## src/rtl/bitmask_decode_arbiter.sv

```systemverilog
// Two-requester round-robin front end sharing one staged bitmask decoder (logical-imm / bitfield).
// Define BITMASK_ARB_PERF_EN to add saturating per-requester grant and stall counters.
module bitmask_decode_arbiter #(
    parameter int unsigned M     = 64,
    parameter int unsigned TAG_W = 7
) (
    input  logic                  clk,
    input  logic                  rst,
    input  logic                  flush,
    input  logic [1:0]            req_valid,
    output logic [1:0]            req_ready,
    input  logic [1:0]            req_immN,
    input  logic [1:0][5:0]       req_imms,
    input  logic [1:0][5:0]       req_immr,
    input  logic [1:0][TAG_W-1:0] req_tag,
    output logic [1:0]            resp_valid,
    input  logic [1:0]            resp_ready,
    output logic [1:0][M-1:0]     resp_wmask,
    output logic [1:0][M-1:0]     resp_tmask,
    output logic [1:0][TAG_W-1:0] resp_tag,
    output logic [1:0]            resp_illegal
`ifdef BITMASK_ARB_PERF_EN
    ,
    output logic [1:0][31:0]      perf_grants,
    output logic [1:0][31:0]      perf_stalls
`endif
);

    logic             s1_valid;
    logic             s1_owner;
    logic             s1_immN;
    logic [5:0]       s1_imms;
    logic [5:0]       s1_immr;
    logic [TAG_W-1:0] s1_tag;
    logic             rr_last;

    logic             s1_advance;
    logic             can_grant;
    logic             pick;
    logic [1:0]       grant;
    logic [1:0]       load;

    always_comb begin
        s1_advance = s1_valid && (!resp_valid[s1_owner] || resp_ready[s1_owner]);
        can_grant  = (!s1_valid || s1_advance) && !flush;
        grant      = '0;
        pick       = 1'b0;
        if (can_grant) begin
            case (req_valid)
                2'b01: begin
                    grant = 2'b01;
                    pick  = 1'b0;
                end
                2'b10: begin
                    grant = 2'b10;
                    pick  = 1'b1;
                end
                2'b11: begin
                    pick  = ~rr_last;
                    grant = rr_last ? 2'b01 : 2'b10;
                end
                default: ;
            endcase
        end
        load[0] = s1_advance && !s1_owner;
        load[1] = s1_advance && s1_owner;
    end

    assign req_ready = grant;

    always_ff @(posedge clk) begin
        if (rst) begin
            s1_valid <= 1'b0;
            s1_owner <= 1'b0;
            s1_immN  <= 1'b0;
            s1_imms  <= '0;
            s1_immr  <= '0;
            s1_tag   <= '0;
            rr_last  <= 1'b1;
        end else if (flush) begin
            s1_valid <= 1'b0;
        end else if (|grant) begin
            s1_valid <= 1'b1;
            s1_owner <= pick;
            s1_immN  <= req_immN[pick];
            s1_imms  <= req_imms[pick];
            s1_immr  <= req_immr[pick];
            s1_tag   <= req_tag[pick];
            rr_last  <= pick;
        end else if (s1_advance) begin
            s1_valid <= 1'b0;
        end
    end

    logic [6:0]   dec_vec;
    logic [2:0]   dec_len;
    logic         dec_none;
    logic [5:0]   levels;
    logic [5:0]   s_val;
    logic [5:0]   r_val;
    logic [5:0]   d_val;
    logic [5:0]   pos;
    logic         dec_illegal;
    logic [M-1:0] dec_wmask;
    logic [M-1:0] dec_tmask;

    // Per-bit form of Replicate(ROR(Ones(S+1),R)) / Replicate(Ones(d+1)); levels doubles as esize-1.
    always_comb begin
        dec_vec  = {s1_immN, ~s1_imms};
        dec_len  = '0;
        dec_none = 1'b1;
        for (int unsigned b = 0; b < 7; b++) begin
            if (dec_vec[b]) begin
                dec_len  = 3'(b);
                dec_none = 1'b0;
            end
        end
        levels      = 6'((7'd1 << dec_len) - 7'd1);
        s_val       = s1_imms & levels;
        r_val       = s1_immr & levels;
        d_val       = (s_val - r_val) & levels;
        dec_illegal = dec_none || (dec_len == 3'd0) || (!s1_owner && (s_val == levels));
        dec_wmask   = '0;
        dec_tmask   = '0;
        pos         = '0;
        for (int unsigned k = 0; k < M; k++) begin
            pos          = 6'(k) & levels;
            dec_wmask[k] = (((pos + r_val) & levels) <= s_val);
            dec_tmask[k] = (pos <= d_val);
        end
        if (dec_illegal) begin
            dec_wmask = '0;
            dec_tmask = '0;
        end
    end

    always_ff @(posedge clk) begin
        if (rst) begin
            resp_valid   <= '0;
            resp_wmask   <= '0;
            resp_tmask   <= '0;
            resp_tag     <= '0;
            resp_illegal <= '0;
        end else begin
            for (int unsigned i = 0; i < 2; i++) begin
                if (flush) begin
                    resp_valid[i] <= 1'b0;
                end else if (load[i]) begin
                    resp_valid[i]   <= 1'b1;
                    resp_wmask[i]   <= dec_wmask;
                    resp_tmask[i]   <= dec_tmask;
                    resp_tag[i]     <= s1_tag;
                    resp_illegal[i] <= dec_illegal;
                end else if (resp_ready[i]) begin
                    resp_valid[i] <= 1'b0;
                end
            end
        end
    end

`ifdef BITMASK_ARB_PERF_EN
    always_ff @(posedge clk) begin
        if (rst) begin
            perf_grants <= '0;
            perf_stalls <= '0;
        end else begin
            for (int unsigned i = 0; i < 2; i++) begin
                if (req_valid[i] && grant[i] && (perf_grants[i] != '1)) begin
                    perf_grants[i] <= perf_grants[i] + 32'd1;
                end
                if (req_valid[i] && !grant[i] && (perf_stalls[i] != '1)) begin
                    perf_stalls[i] <= perf_stalls[i] + 32'd1;
                end
            end
        end
    end
`endif

endmodule
```

## config.mk

```make
export PLATFORM = asap7
export DESIGN_NAME = bitmask_decode_arbiter
export DESIGN_NICKNAME = d
export VERILOG_FILES = /design/src/rtl/bitmask_decode_arbiter.sv
export SDC_FILE = /design/constraint.sdc
export NUM_CORES = 1
export LEC_CHECK = 0
export ABC_AREA = 1
export BUFFER_PORTS_ARGS = -buffer_cell BUFx4_ASAP7_75t_R
export CAP_MARGIN = 20
export CORE_UTILIZATION = 35
export CORNER = BC
export DETAILED_ROUTE_END_ITERATION = 10
export MAX_ROUTING_LAYER = M5
export PLACE_DENSITY = 0.53
export SYNTH_ARGS = -nofsm -noshare
export SYNTH_HDL_FRONTEND = slang
export SYNTH_SLANG_ARGS = --single-unit
export TNS_END_PERCENT = 30
```

## constraint.sdc

```tcl
# times in ps, capacitances in fF
create_clock -name clk -period 430 [get_ports clk]
set_input_delay 86 -clock clk [delete_from_list [all_inputs] [get_ports clk]]
set_output_delay 86 -clock clk [all_outputs]
set_load 2 [all_outputs]
```

Word level (Yosys, flattened, before mapping)
Cells that the tools add are included.
W data, S select, Z words.

operators by class
  muxes and demuxes = 38
  shifts and indexed selects = 1
  $add $sub $neg = 65
  reductions and logical operators = 22
  magnitude comparators = 130
  eq/ne operators = 4
  bitwise logic cells = 70

operators by type and width
  operator              count
  $le A6 B6 Y1          96
  $and A6 B6 Y6         67
  $add A6 B6 Y6         32
  $mux W64              2
  $add A5 B6 Y6         16
  $le A5 B6 Y1          16
  $add A4 B6 Y6         8
  $le A4 B6 Y1          8
  $add A3 B6 Y6         4
  $le A3 B6 Y1          4
  $mux W6               4
  $mux W1               21
  $mux W7               2
  $add A2 B6 Y6         2
  $le A2 B6 Y1          2
  $mux W3               3
  $mux W2               4
  $add A1 B6 Y6         1
  $eq A6 B6 Y1          1
  $le A1 B6 Y1          1
  $le A1 B6 Y1 const A  1
  $not A6 Y6            1
  $pmux W2 S3           1
  $reduce_and A2 Y1     3
  14 further kinds      30

storage, ports and cells
  logic and storage cells = 347
  register bits after elaboration = 297
  input bits = 47

Logic depth before layout (Yosys ltp)
Gate-level depths: netlist of run 1.

  word-level depth = 14
  mapped depth = 19
  depth with buffers taken out = 17

Least setup slack after synthesis of run 1
Ideal clock, no wire load.

  path kind = register to register
  start point = register s1_imms[5]
  end point = register resp_wmask[47] (netlist bit)
  cell stages (with the launch flop) = 18
  library setup time = 14.7 ps
  arrival = 329.2 ps
  clock period less this slack = 343.9 ps
  path slack = 86.1 ps
  buffers on the path = 1
  cell sequence = DFFHQNx1 -> NOR2x2 -> NAND2x2 -> BUFx6f -> NOR2x2 -> AOI21x1 -> NAND2x1 -> NAND2x1 -> NOR2x1 -> AOI21x1 -> INVx3 -> NOR2x1 -> AOI21x1 -> NAND2x1 -> OAI21x1 -> OAI21x1 -> NAND2x1 -> AOI21x1

between the ends
  cells in the longest elaborated chain, start to end = 10
  elaborated cells on any way between the ends = 18

RTL lines
  what                                                  RTL line  source
  start: declaration                                    32        logic [5:0] s1_imms;
  start signal: assignment                              86        s1_imms <= req_imms[pick];
  $not A6 Y6                                            109       dec_vec = {s1_immN, ~s1_imms};
  $mux W3 (2 in series)                                 113       if (dec_vec[b]) begin
  $shl A1 B3 Y6                                         118       levels = 6'((7'd1 << dec_len) - 7'd1);
  $sub A6 B1 Y6                                         118
  $and A6 B6 Y6, on equally long branches               120, 119
  $add A6 B6 Y6 or $eq A6 B6 Y1 (tied branches)         128, 122
  $and A6 B6 Y6 or $logic_and A1 B1 Y1 (tied branches)  128, 122
  $le A6 B6 Y1 or $logic_or A1 B1 Y1 (tied branches)    128, 122
  $mux W64 (*)                                          131       if (dec_illegal) begin
  end signal: indexed assignment                        150       resp_wmask[i] <= dec_wmask;
  end: declaration                                      18        output logic [1:0][M-1:0] resp_wmask,

Every way passes the cells marked *; elsewhere a longest branch is shown, timed or not.
A chain may end at the register's enable or synchronous reset.

Worst setup path after layout of run 1
Same ends and word-level chain as after synthesis.

==> results of run 1 <==
[registers in the layout, indices dropped and copies added, names as in the netlist]
register and count:
s1_imms 6, s1_immr 6, resp_valid 2, resp_tmask 128, s1_valid 1, resp_tag 14
s1_immN 1, rr_last 1, resp_illegal 2, resp_wmask 128, s1_tag 7, s1_owner 1
[cell usage after synthesis]
master,n
AOI211x1,1
AOI22x1,3
NOR3x1,7
NAND2x1,142
INVx3,5
DFFHQNx1,297
NOR2x1,112
MAJx2,3
AO32x1,4
NOR3x2,1
INVx1,409
OA21x2,138
INVx2,8
AO31x2,1
NAND2x2,4
OA211x2,5
NAND3x1,14
AO221x1,3
AND3x1,36
OA22x2,2
AND4x1,3
AO21x1,314
XOR2x1,1
OAI22x1,6
AND2x2,50
OR4x1,4
NOR2x2,8
BUFx2,132
BUFx4f,2
NAND3x2,1
BUFx6f,2
BUFx3,1
OR3x1,1
AOI21x1,296
XNOR2x2,2
OAI21x1,130
XOR2x2,43
OR5x1,1
OR2x2,5
[worst max path at each step]
stage	start	slack (ps)	end
floorplan	s1_imms[5]	86	resp_wmask[47]
global placement	s1_imms[5]	45	resp_wmask[114]
detailed placement	s1_imms[5]	42	resp_wmask[114]
CTS	s1_imms[5]	32	resp_wmask[18]
global route	s1_imms[5]	16	resp_wmask[50]
finish	s1_imms[5]	26	resp_wmask[47]
[cell families (layout without fill, tap and decap cells)]
| family | after synthesis | in the layout |
|---|---|---|
| AOI/OAI and AO/OA | 903 | 903 |
| and+or+nand+nor | 389 | 389 |
| xor gates and xnor gates | 46 | 46 |
| adders and majority gates | 3 | 3 |
| DFF | 297 | 297 |
| buffers and inverters | 559 | 815 |
[power by group through the flow]
stage	Sequential, mW	Combinational (mW)	Clock, mW
final	1.10	1.13	0.846
after global placement	1.14	1.12	0
after floorplan	1.13	0.917	0
after CTS	1.10	1.13	0.853
after global routing	1.10	1.18	0.881
after detailed placement	1.14	1.13	0
[through the flow]
step | utilization [%] | setup WS [ps]
after global routing | 41.15 | 15.75
final | 41.15 | 25.83
after floorplan | - | 86.14
after global placement | 40.14 | 45.19
after detailed placement | 40.14 | 42.02
after CTS | 41.15 | 31.67
[metal layers]
metal,up-vias,global-route usage (%),wire [um]
M4,212,3.112,750
M7,-,-,0
M2,11020,28.08,3347
M5,0,2.080,251
M1,7544,-,-
M3,1103,22.31,3771
M6,0,-,0
[area by class of cell]
| class | instances | area (um^2) | area share [%] |
|---|---|---|---|
| Clock buffer | 26 | 6.926 | 2.337 |
| Clock inverter | 3 | 0.3645 | 0.1230 |
| Inverter | 422 | 18.79 | 6.341 |
| Multi-Input combinational cell | 1341 | 139.6 | 47.09 |
| Sequential cell | 297 | 86.61 | 29.22 |
| Tap cell | 248 | 7.232 | 2.440 |
| Timing Repair Buffer | 364 | 36.89 | 12.45 |
[worst register-to-register path, stage by stage, from the launching register on]
cell      delay [ps]
DFFHQNx1          56
NOR2x2            22
NAND2x2           34
AOI21x1           30
NOR2x1            18
BUFx3             25
NAND2x1           27
NAND2x1           28
INVx2             13
NAND2x1           16
OAI21x1           15
NOR2x1            12
AOI21x1            9
NAND2x1           15
OAI21x1           17
OAI21x1           13
NAND2x1           22
AOI21x1           13
==> flow_metrics.tcl, run 1 <==
set metrics [dict create \
    rsz0062_at_grt "false" \
    status "complete, no violations" \
    io_pins 323 \
    yosys.area_share.simple_pct 14.44 \
    cts-root-buf "BUFx8" \
    core_um2 720.3 \
    hold_viol_final 0 \
    p_sw_share_pct 37.62 \
    ctsHoldBuffers 0 \
    holdPathStages 3 \
    path_class "flop to flop" \
    avgSynthCellArea_um2 0.1160 \
    p_leak_nw 194.4 \
    num_rows 99 \
    synth_xor_area_share_pct 2.900 \
    via_per_inst 7.358 \
    power_mw 3.077 \
    tightest_slew_ps 265.2 \
    pwr-share-comb_pct 36.7 \
    path_buf_inv 2 \
    final_common_cell "INVx1" \
    drive_above_1_share_pct 27.52 \
    synth_fp_nets 2244 \
    syn_area_um2 254.9 \
    htree_levels 1 \
    layout_common_cells "INVx1, BUFx4, AO21x1" \
    fin_worst_skew_ps 8.139 \
    wire_per_inst_um 3.007 \
    r2r-start "s1_imms[5]" \
    drt_iter0_drc 289 \
    place_area_um2 289.1 \
    yosysSeqAreaShare_pct 33.98 \
    io_buffers 322 \
    grt_pass1_wl_um 11690 \
    crit_path_max_fanout 16 \
    drt-pass1-iter-count 4 \
    cpPeakStageDelay_ps 56 \
    area_growth_pct 16.28 \
    initial_utilization_pct 35.39 \
    via_count 19870 \
    synth_adder_area_share_pct 0.1544 \
    relSlewSlack_pct 17.13 \
    clk_latency_ps 70 \
    cts_buffers 17 \
    drt_wl_total_um 8121 \
    p_sw_mw 1.158 \
    crit_arrival_ps 455 \
    min_to "rr_last" \
    gp_congestion 0.6673 \
    synthCells 2197 \
    grtUsageTotal_pct 14.84 \
    clk_path_buf_depth 3 \
    diodes 0 \
    critPathTopFamily "simple AND/OR/NAND/NOR gates" \
    holdWs_ps 44.51 \
    setup_tns_ps 0 \
    cts.reportedPaths.clkPinSlew_ps 13 \
    dp_hpwl_um 6360 \
    rrSetupSlack_ps 26 \
    grt_max_degree 94 \
    powerDensity_nw_per_um2 10380 \
    min_from "req_valid[0]" \
    crit_required_ps 480 \
    tritoncts "done" \
    power.internal_mw 1.919 \
    cts_setup_buffers 0 \
    finalInstanceArea_um2 296.4 \
    cp_slowest_cell "DFFHQNx1" \
    cap_violations 0 \
    ir_worst_vdd_mv 6.601 \
    p_seq_share_pct 35.8 \
    synth_top_area_cell "DFFHQNx1" \
    reg2reg_to "resp_wmask[47]" \
    cts_sinks 297 \
    yosys_register_bits 297 \
    route.detailed.drc 0 \
    die_x_um 28.99 \
    power.share.clock_pct 27.5 \
    crit_chain "NOR2x2 > NAND2x2 > AOI21x1 > NOR2x1 > BUFx3 > NAND2x1 > NAND2x1 > INVx2 > NAND2x1 > OAI21x1 > NOR2x1 > AOI21x1 > NAND2x1 > OAI21x1 > OAI21x1 > NAND2x1 > AOI21x1" \
    synth_cell_type_count 39 \
    ctsResizeCount 0 \
    dp_cells 2672 \
    worstSetupPathDepth 17 \
    worst_setup_path_start_kind "flop" \
    grt-ovfl-total 0 \
    ys_warn_count 1 \
    grt_pass1_vias 17930 \
    cp-end-kind "flop" \
    fin_crit_sh_pct 93.99 \
    period_needed_ps 404.2 \
    finalSetupViolations 0 \
    synth_comb_area_leader "compound AO/OA/AOI/OAI gates" \
    fin_cells 2701 \
    synth_area_leaders "DFFHQNx1, AOI21x1, AO21x1, INVx1, OAI21x1" \
    fillers 3705 \
    synth-compound-area-share_pct 37.17 \
    clock.fmax_mhz 2474 \
    crit_top_cell "NAND2x1" \
    worstHoldPathType "primary input to flop" \
    nets 2490 \
    worstRegToRegCells 17 \
    die_h_um 28.99 \
    slew_violations 0 \
    dieArea_um2 840.2 \
    ant_nets 0 \
    synth_top_area_share_pct 33.98 \
]
Note: power is estimated with default switching activity, not from simulation.
==> inputs of run 2 (changes only) <==
==> constraint.sdc (replaced) <==
# times in ps, capacitances in fF
create_clock -name clk -period 490 [get_ports clk]
set_input_delay 49 -clock clk [delete_from_list [all_inputs] [get_ports clk]]
set_output_delay 49 -clock clk [all_outputs]
set_load 2 [all_outputs]
==> run 2 against run 1 <==
The flow now finishes with violations (slew limit); die area did not move; clock-buffer cell count fell by 5; cell count fell by 0.78%; register-to-register slack improved by 38 ps; utilization fell by 0.37 points; first-iteration DRC count fell by 8.3%; maximum frequency fell by 5.2%; design area fell by 0.90%; non-clock buffer count fell by 20; critical path type unchanged; critical endpoint is now resp_tmask[103].
==> flow_metrics.tcl, run 2 (synthesized netlist as in run 1, its figures left out) <==
set metrics [dict create \
    status "complete, but fails checks" \
    violations "slew limit" \
    power_mw 2.625 \
    clock.fmax_mhz 2345 \
    via_per_inst 7.453 \
    crit_required_ps 544 \
    io_buffers 322 \
    dp_cells 2652 \
    worst_setup_path_start_kind "flop" \
    fillers 3710 \
    core_um2 720.3 \
    fin_worst_skew_ps 7.279 \
    place_area_um2 287.4 \
    gp_congestion 0.6502 \
    ir_worst_vdd_mv 3.941 \
    finalInstanceArea_um2 293.7 \
    final_common_cell "INVx1" \
    num_rows 99 \
    holdWs_ps 7.380 \
    dp_hpwl_um 6242 \
    cts.reportedPaths.clkPinSlew_ps 15 \
    period_needed_ps 426.4 \
    wire_per_inst_um 3.005 \
    worstHoldPathType "primary input to flop" \
    crit_arrival_ps 480 \
    cp-end-kind "flop" \
    multi_input_area_um2 139.6 \
    die_h_um 28.99 \
    grtUsageTotal_pct 14.59 \
    powerDensity_nw_per_um2 8936 \
    layout_common_cells "INVx1, BUFx4, AO21x1" \
    clk_path_buf_depth 3 \
    cts_sinks 297 \
    p_leak_nw 191.4 \
    relSlewSlack_pct -0.9010 \
    grt-ovfl-total 0 \
    setup_tns_ps 0 \
    seqCellArea_um2 86.61 \
    fin_crit_sh_pct 87.02 \
    initial_utilization_pct 35.39 \
    drt-pass1-iter-count 4 \
    drt_wl_total_um 8054 \
    die_x_um 28.99 \
    ctsResizeCount 0 \
    path_class "flop to flop" \
    diodes 0 \
    drt_iter0_drc 265 \
    via_count 19970 \
    hold_viol_final 0 \
    tightest_slew_ps 322.9 \
    route.detailed.drc 0 \
    io_pins 323 \
    area_growth_pct 15.23 \
    ant_nets 0 \
    cts_buffers 17 \
    finalSetupViolations 0 \
    cts-root-buf "BUFx8" \
    pre_cts_ws_ps 78.12 \
    htree_levels 1 \
    final_util_pct 40.78 \
    reg.largest.list "resp_tmask: 128 flops, resp_wmask: 128 flops, resp_tag: 14 flops" \
    fin_cells 2680 \
    nets 2470 \
    dieArea_um2 840.2 \
    cap_violations 0 \
    tritoncts "done" \
    drive_above_1_share_pct 26.89 \
    rsz0062_at_grt "false" \
    worst_slack_ps 63.58 \
    slew_violations 8 \
    ctsHoldBuffers 0 \
    grt_pass1_wl_um 11540 \
    grt_pass1_vias 17960 \
    crit_path_max_fanout 16 \
    cts_setup_buffers 0 \
    clk_latency_ps 68 \
    grt_max_degree 121 \
]
## run 2: layout make-up
type                    instances  area share, %
flip-flops and latches        297          29.49
multi-input cells            1341          47.52
clock inverters                 7         0.2184
inverters                     422          6.399
well taps                     248          2.462
clock buffers                  21          1.931
repair buffers                344          11.98
## run 2: final timing paths
| path | start | to | slack [ps] | cells past startpoint |
|---|---|---|---|---|
| max reg2reg | s1_imms[5] | resp_tmask[103] | 64 | 16 |
| max | s1_imms[5] | resp_tmask[103] | 64 | 16 |
| min reg2reg | s1_tag[2] | resp_tag[9] | 44 | 2 |
| min | req_valid[0] | rr_last | 7 | 3 |
## run 2: power by group
group | internal [mW] | switching, mW | leakage (nW)
clock | 0.334 | 0.339 | 6.10
combinational | 0.330 | 0.655 | 136
sequential | 0.947 | 0.0192 | 48.8
## run 2: critical path, stage by stage, from the launching register on
cell	delay [ps]
DFFHQNx1	57
NOR2x2	21
NAND2x2	34
AOI21x1	30
NOR2x1	42
NAND2x1	23
AOI21x1	21
AOI21x1	23
OAI21x1	17
INVx1	10
OAI21x1	27
NAND2x2	24
INVx3	21
OAI21x1	15
INVx2	15
NAND2x1	13
AOI21x1	10
## run 2: layer usage
metal  track usage, %  routed length [um]  up-vias
M1                  -                   -     7502
M5              2.071                 243        0
M3              22.07                3765     1119
M7                  -                   0        -
M4              3.144                 725      222
M2              27.32                3319    11130
M6                  -                   0        0
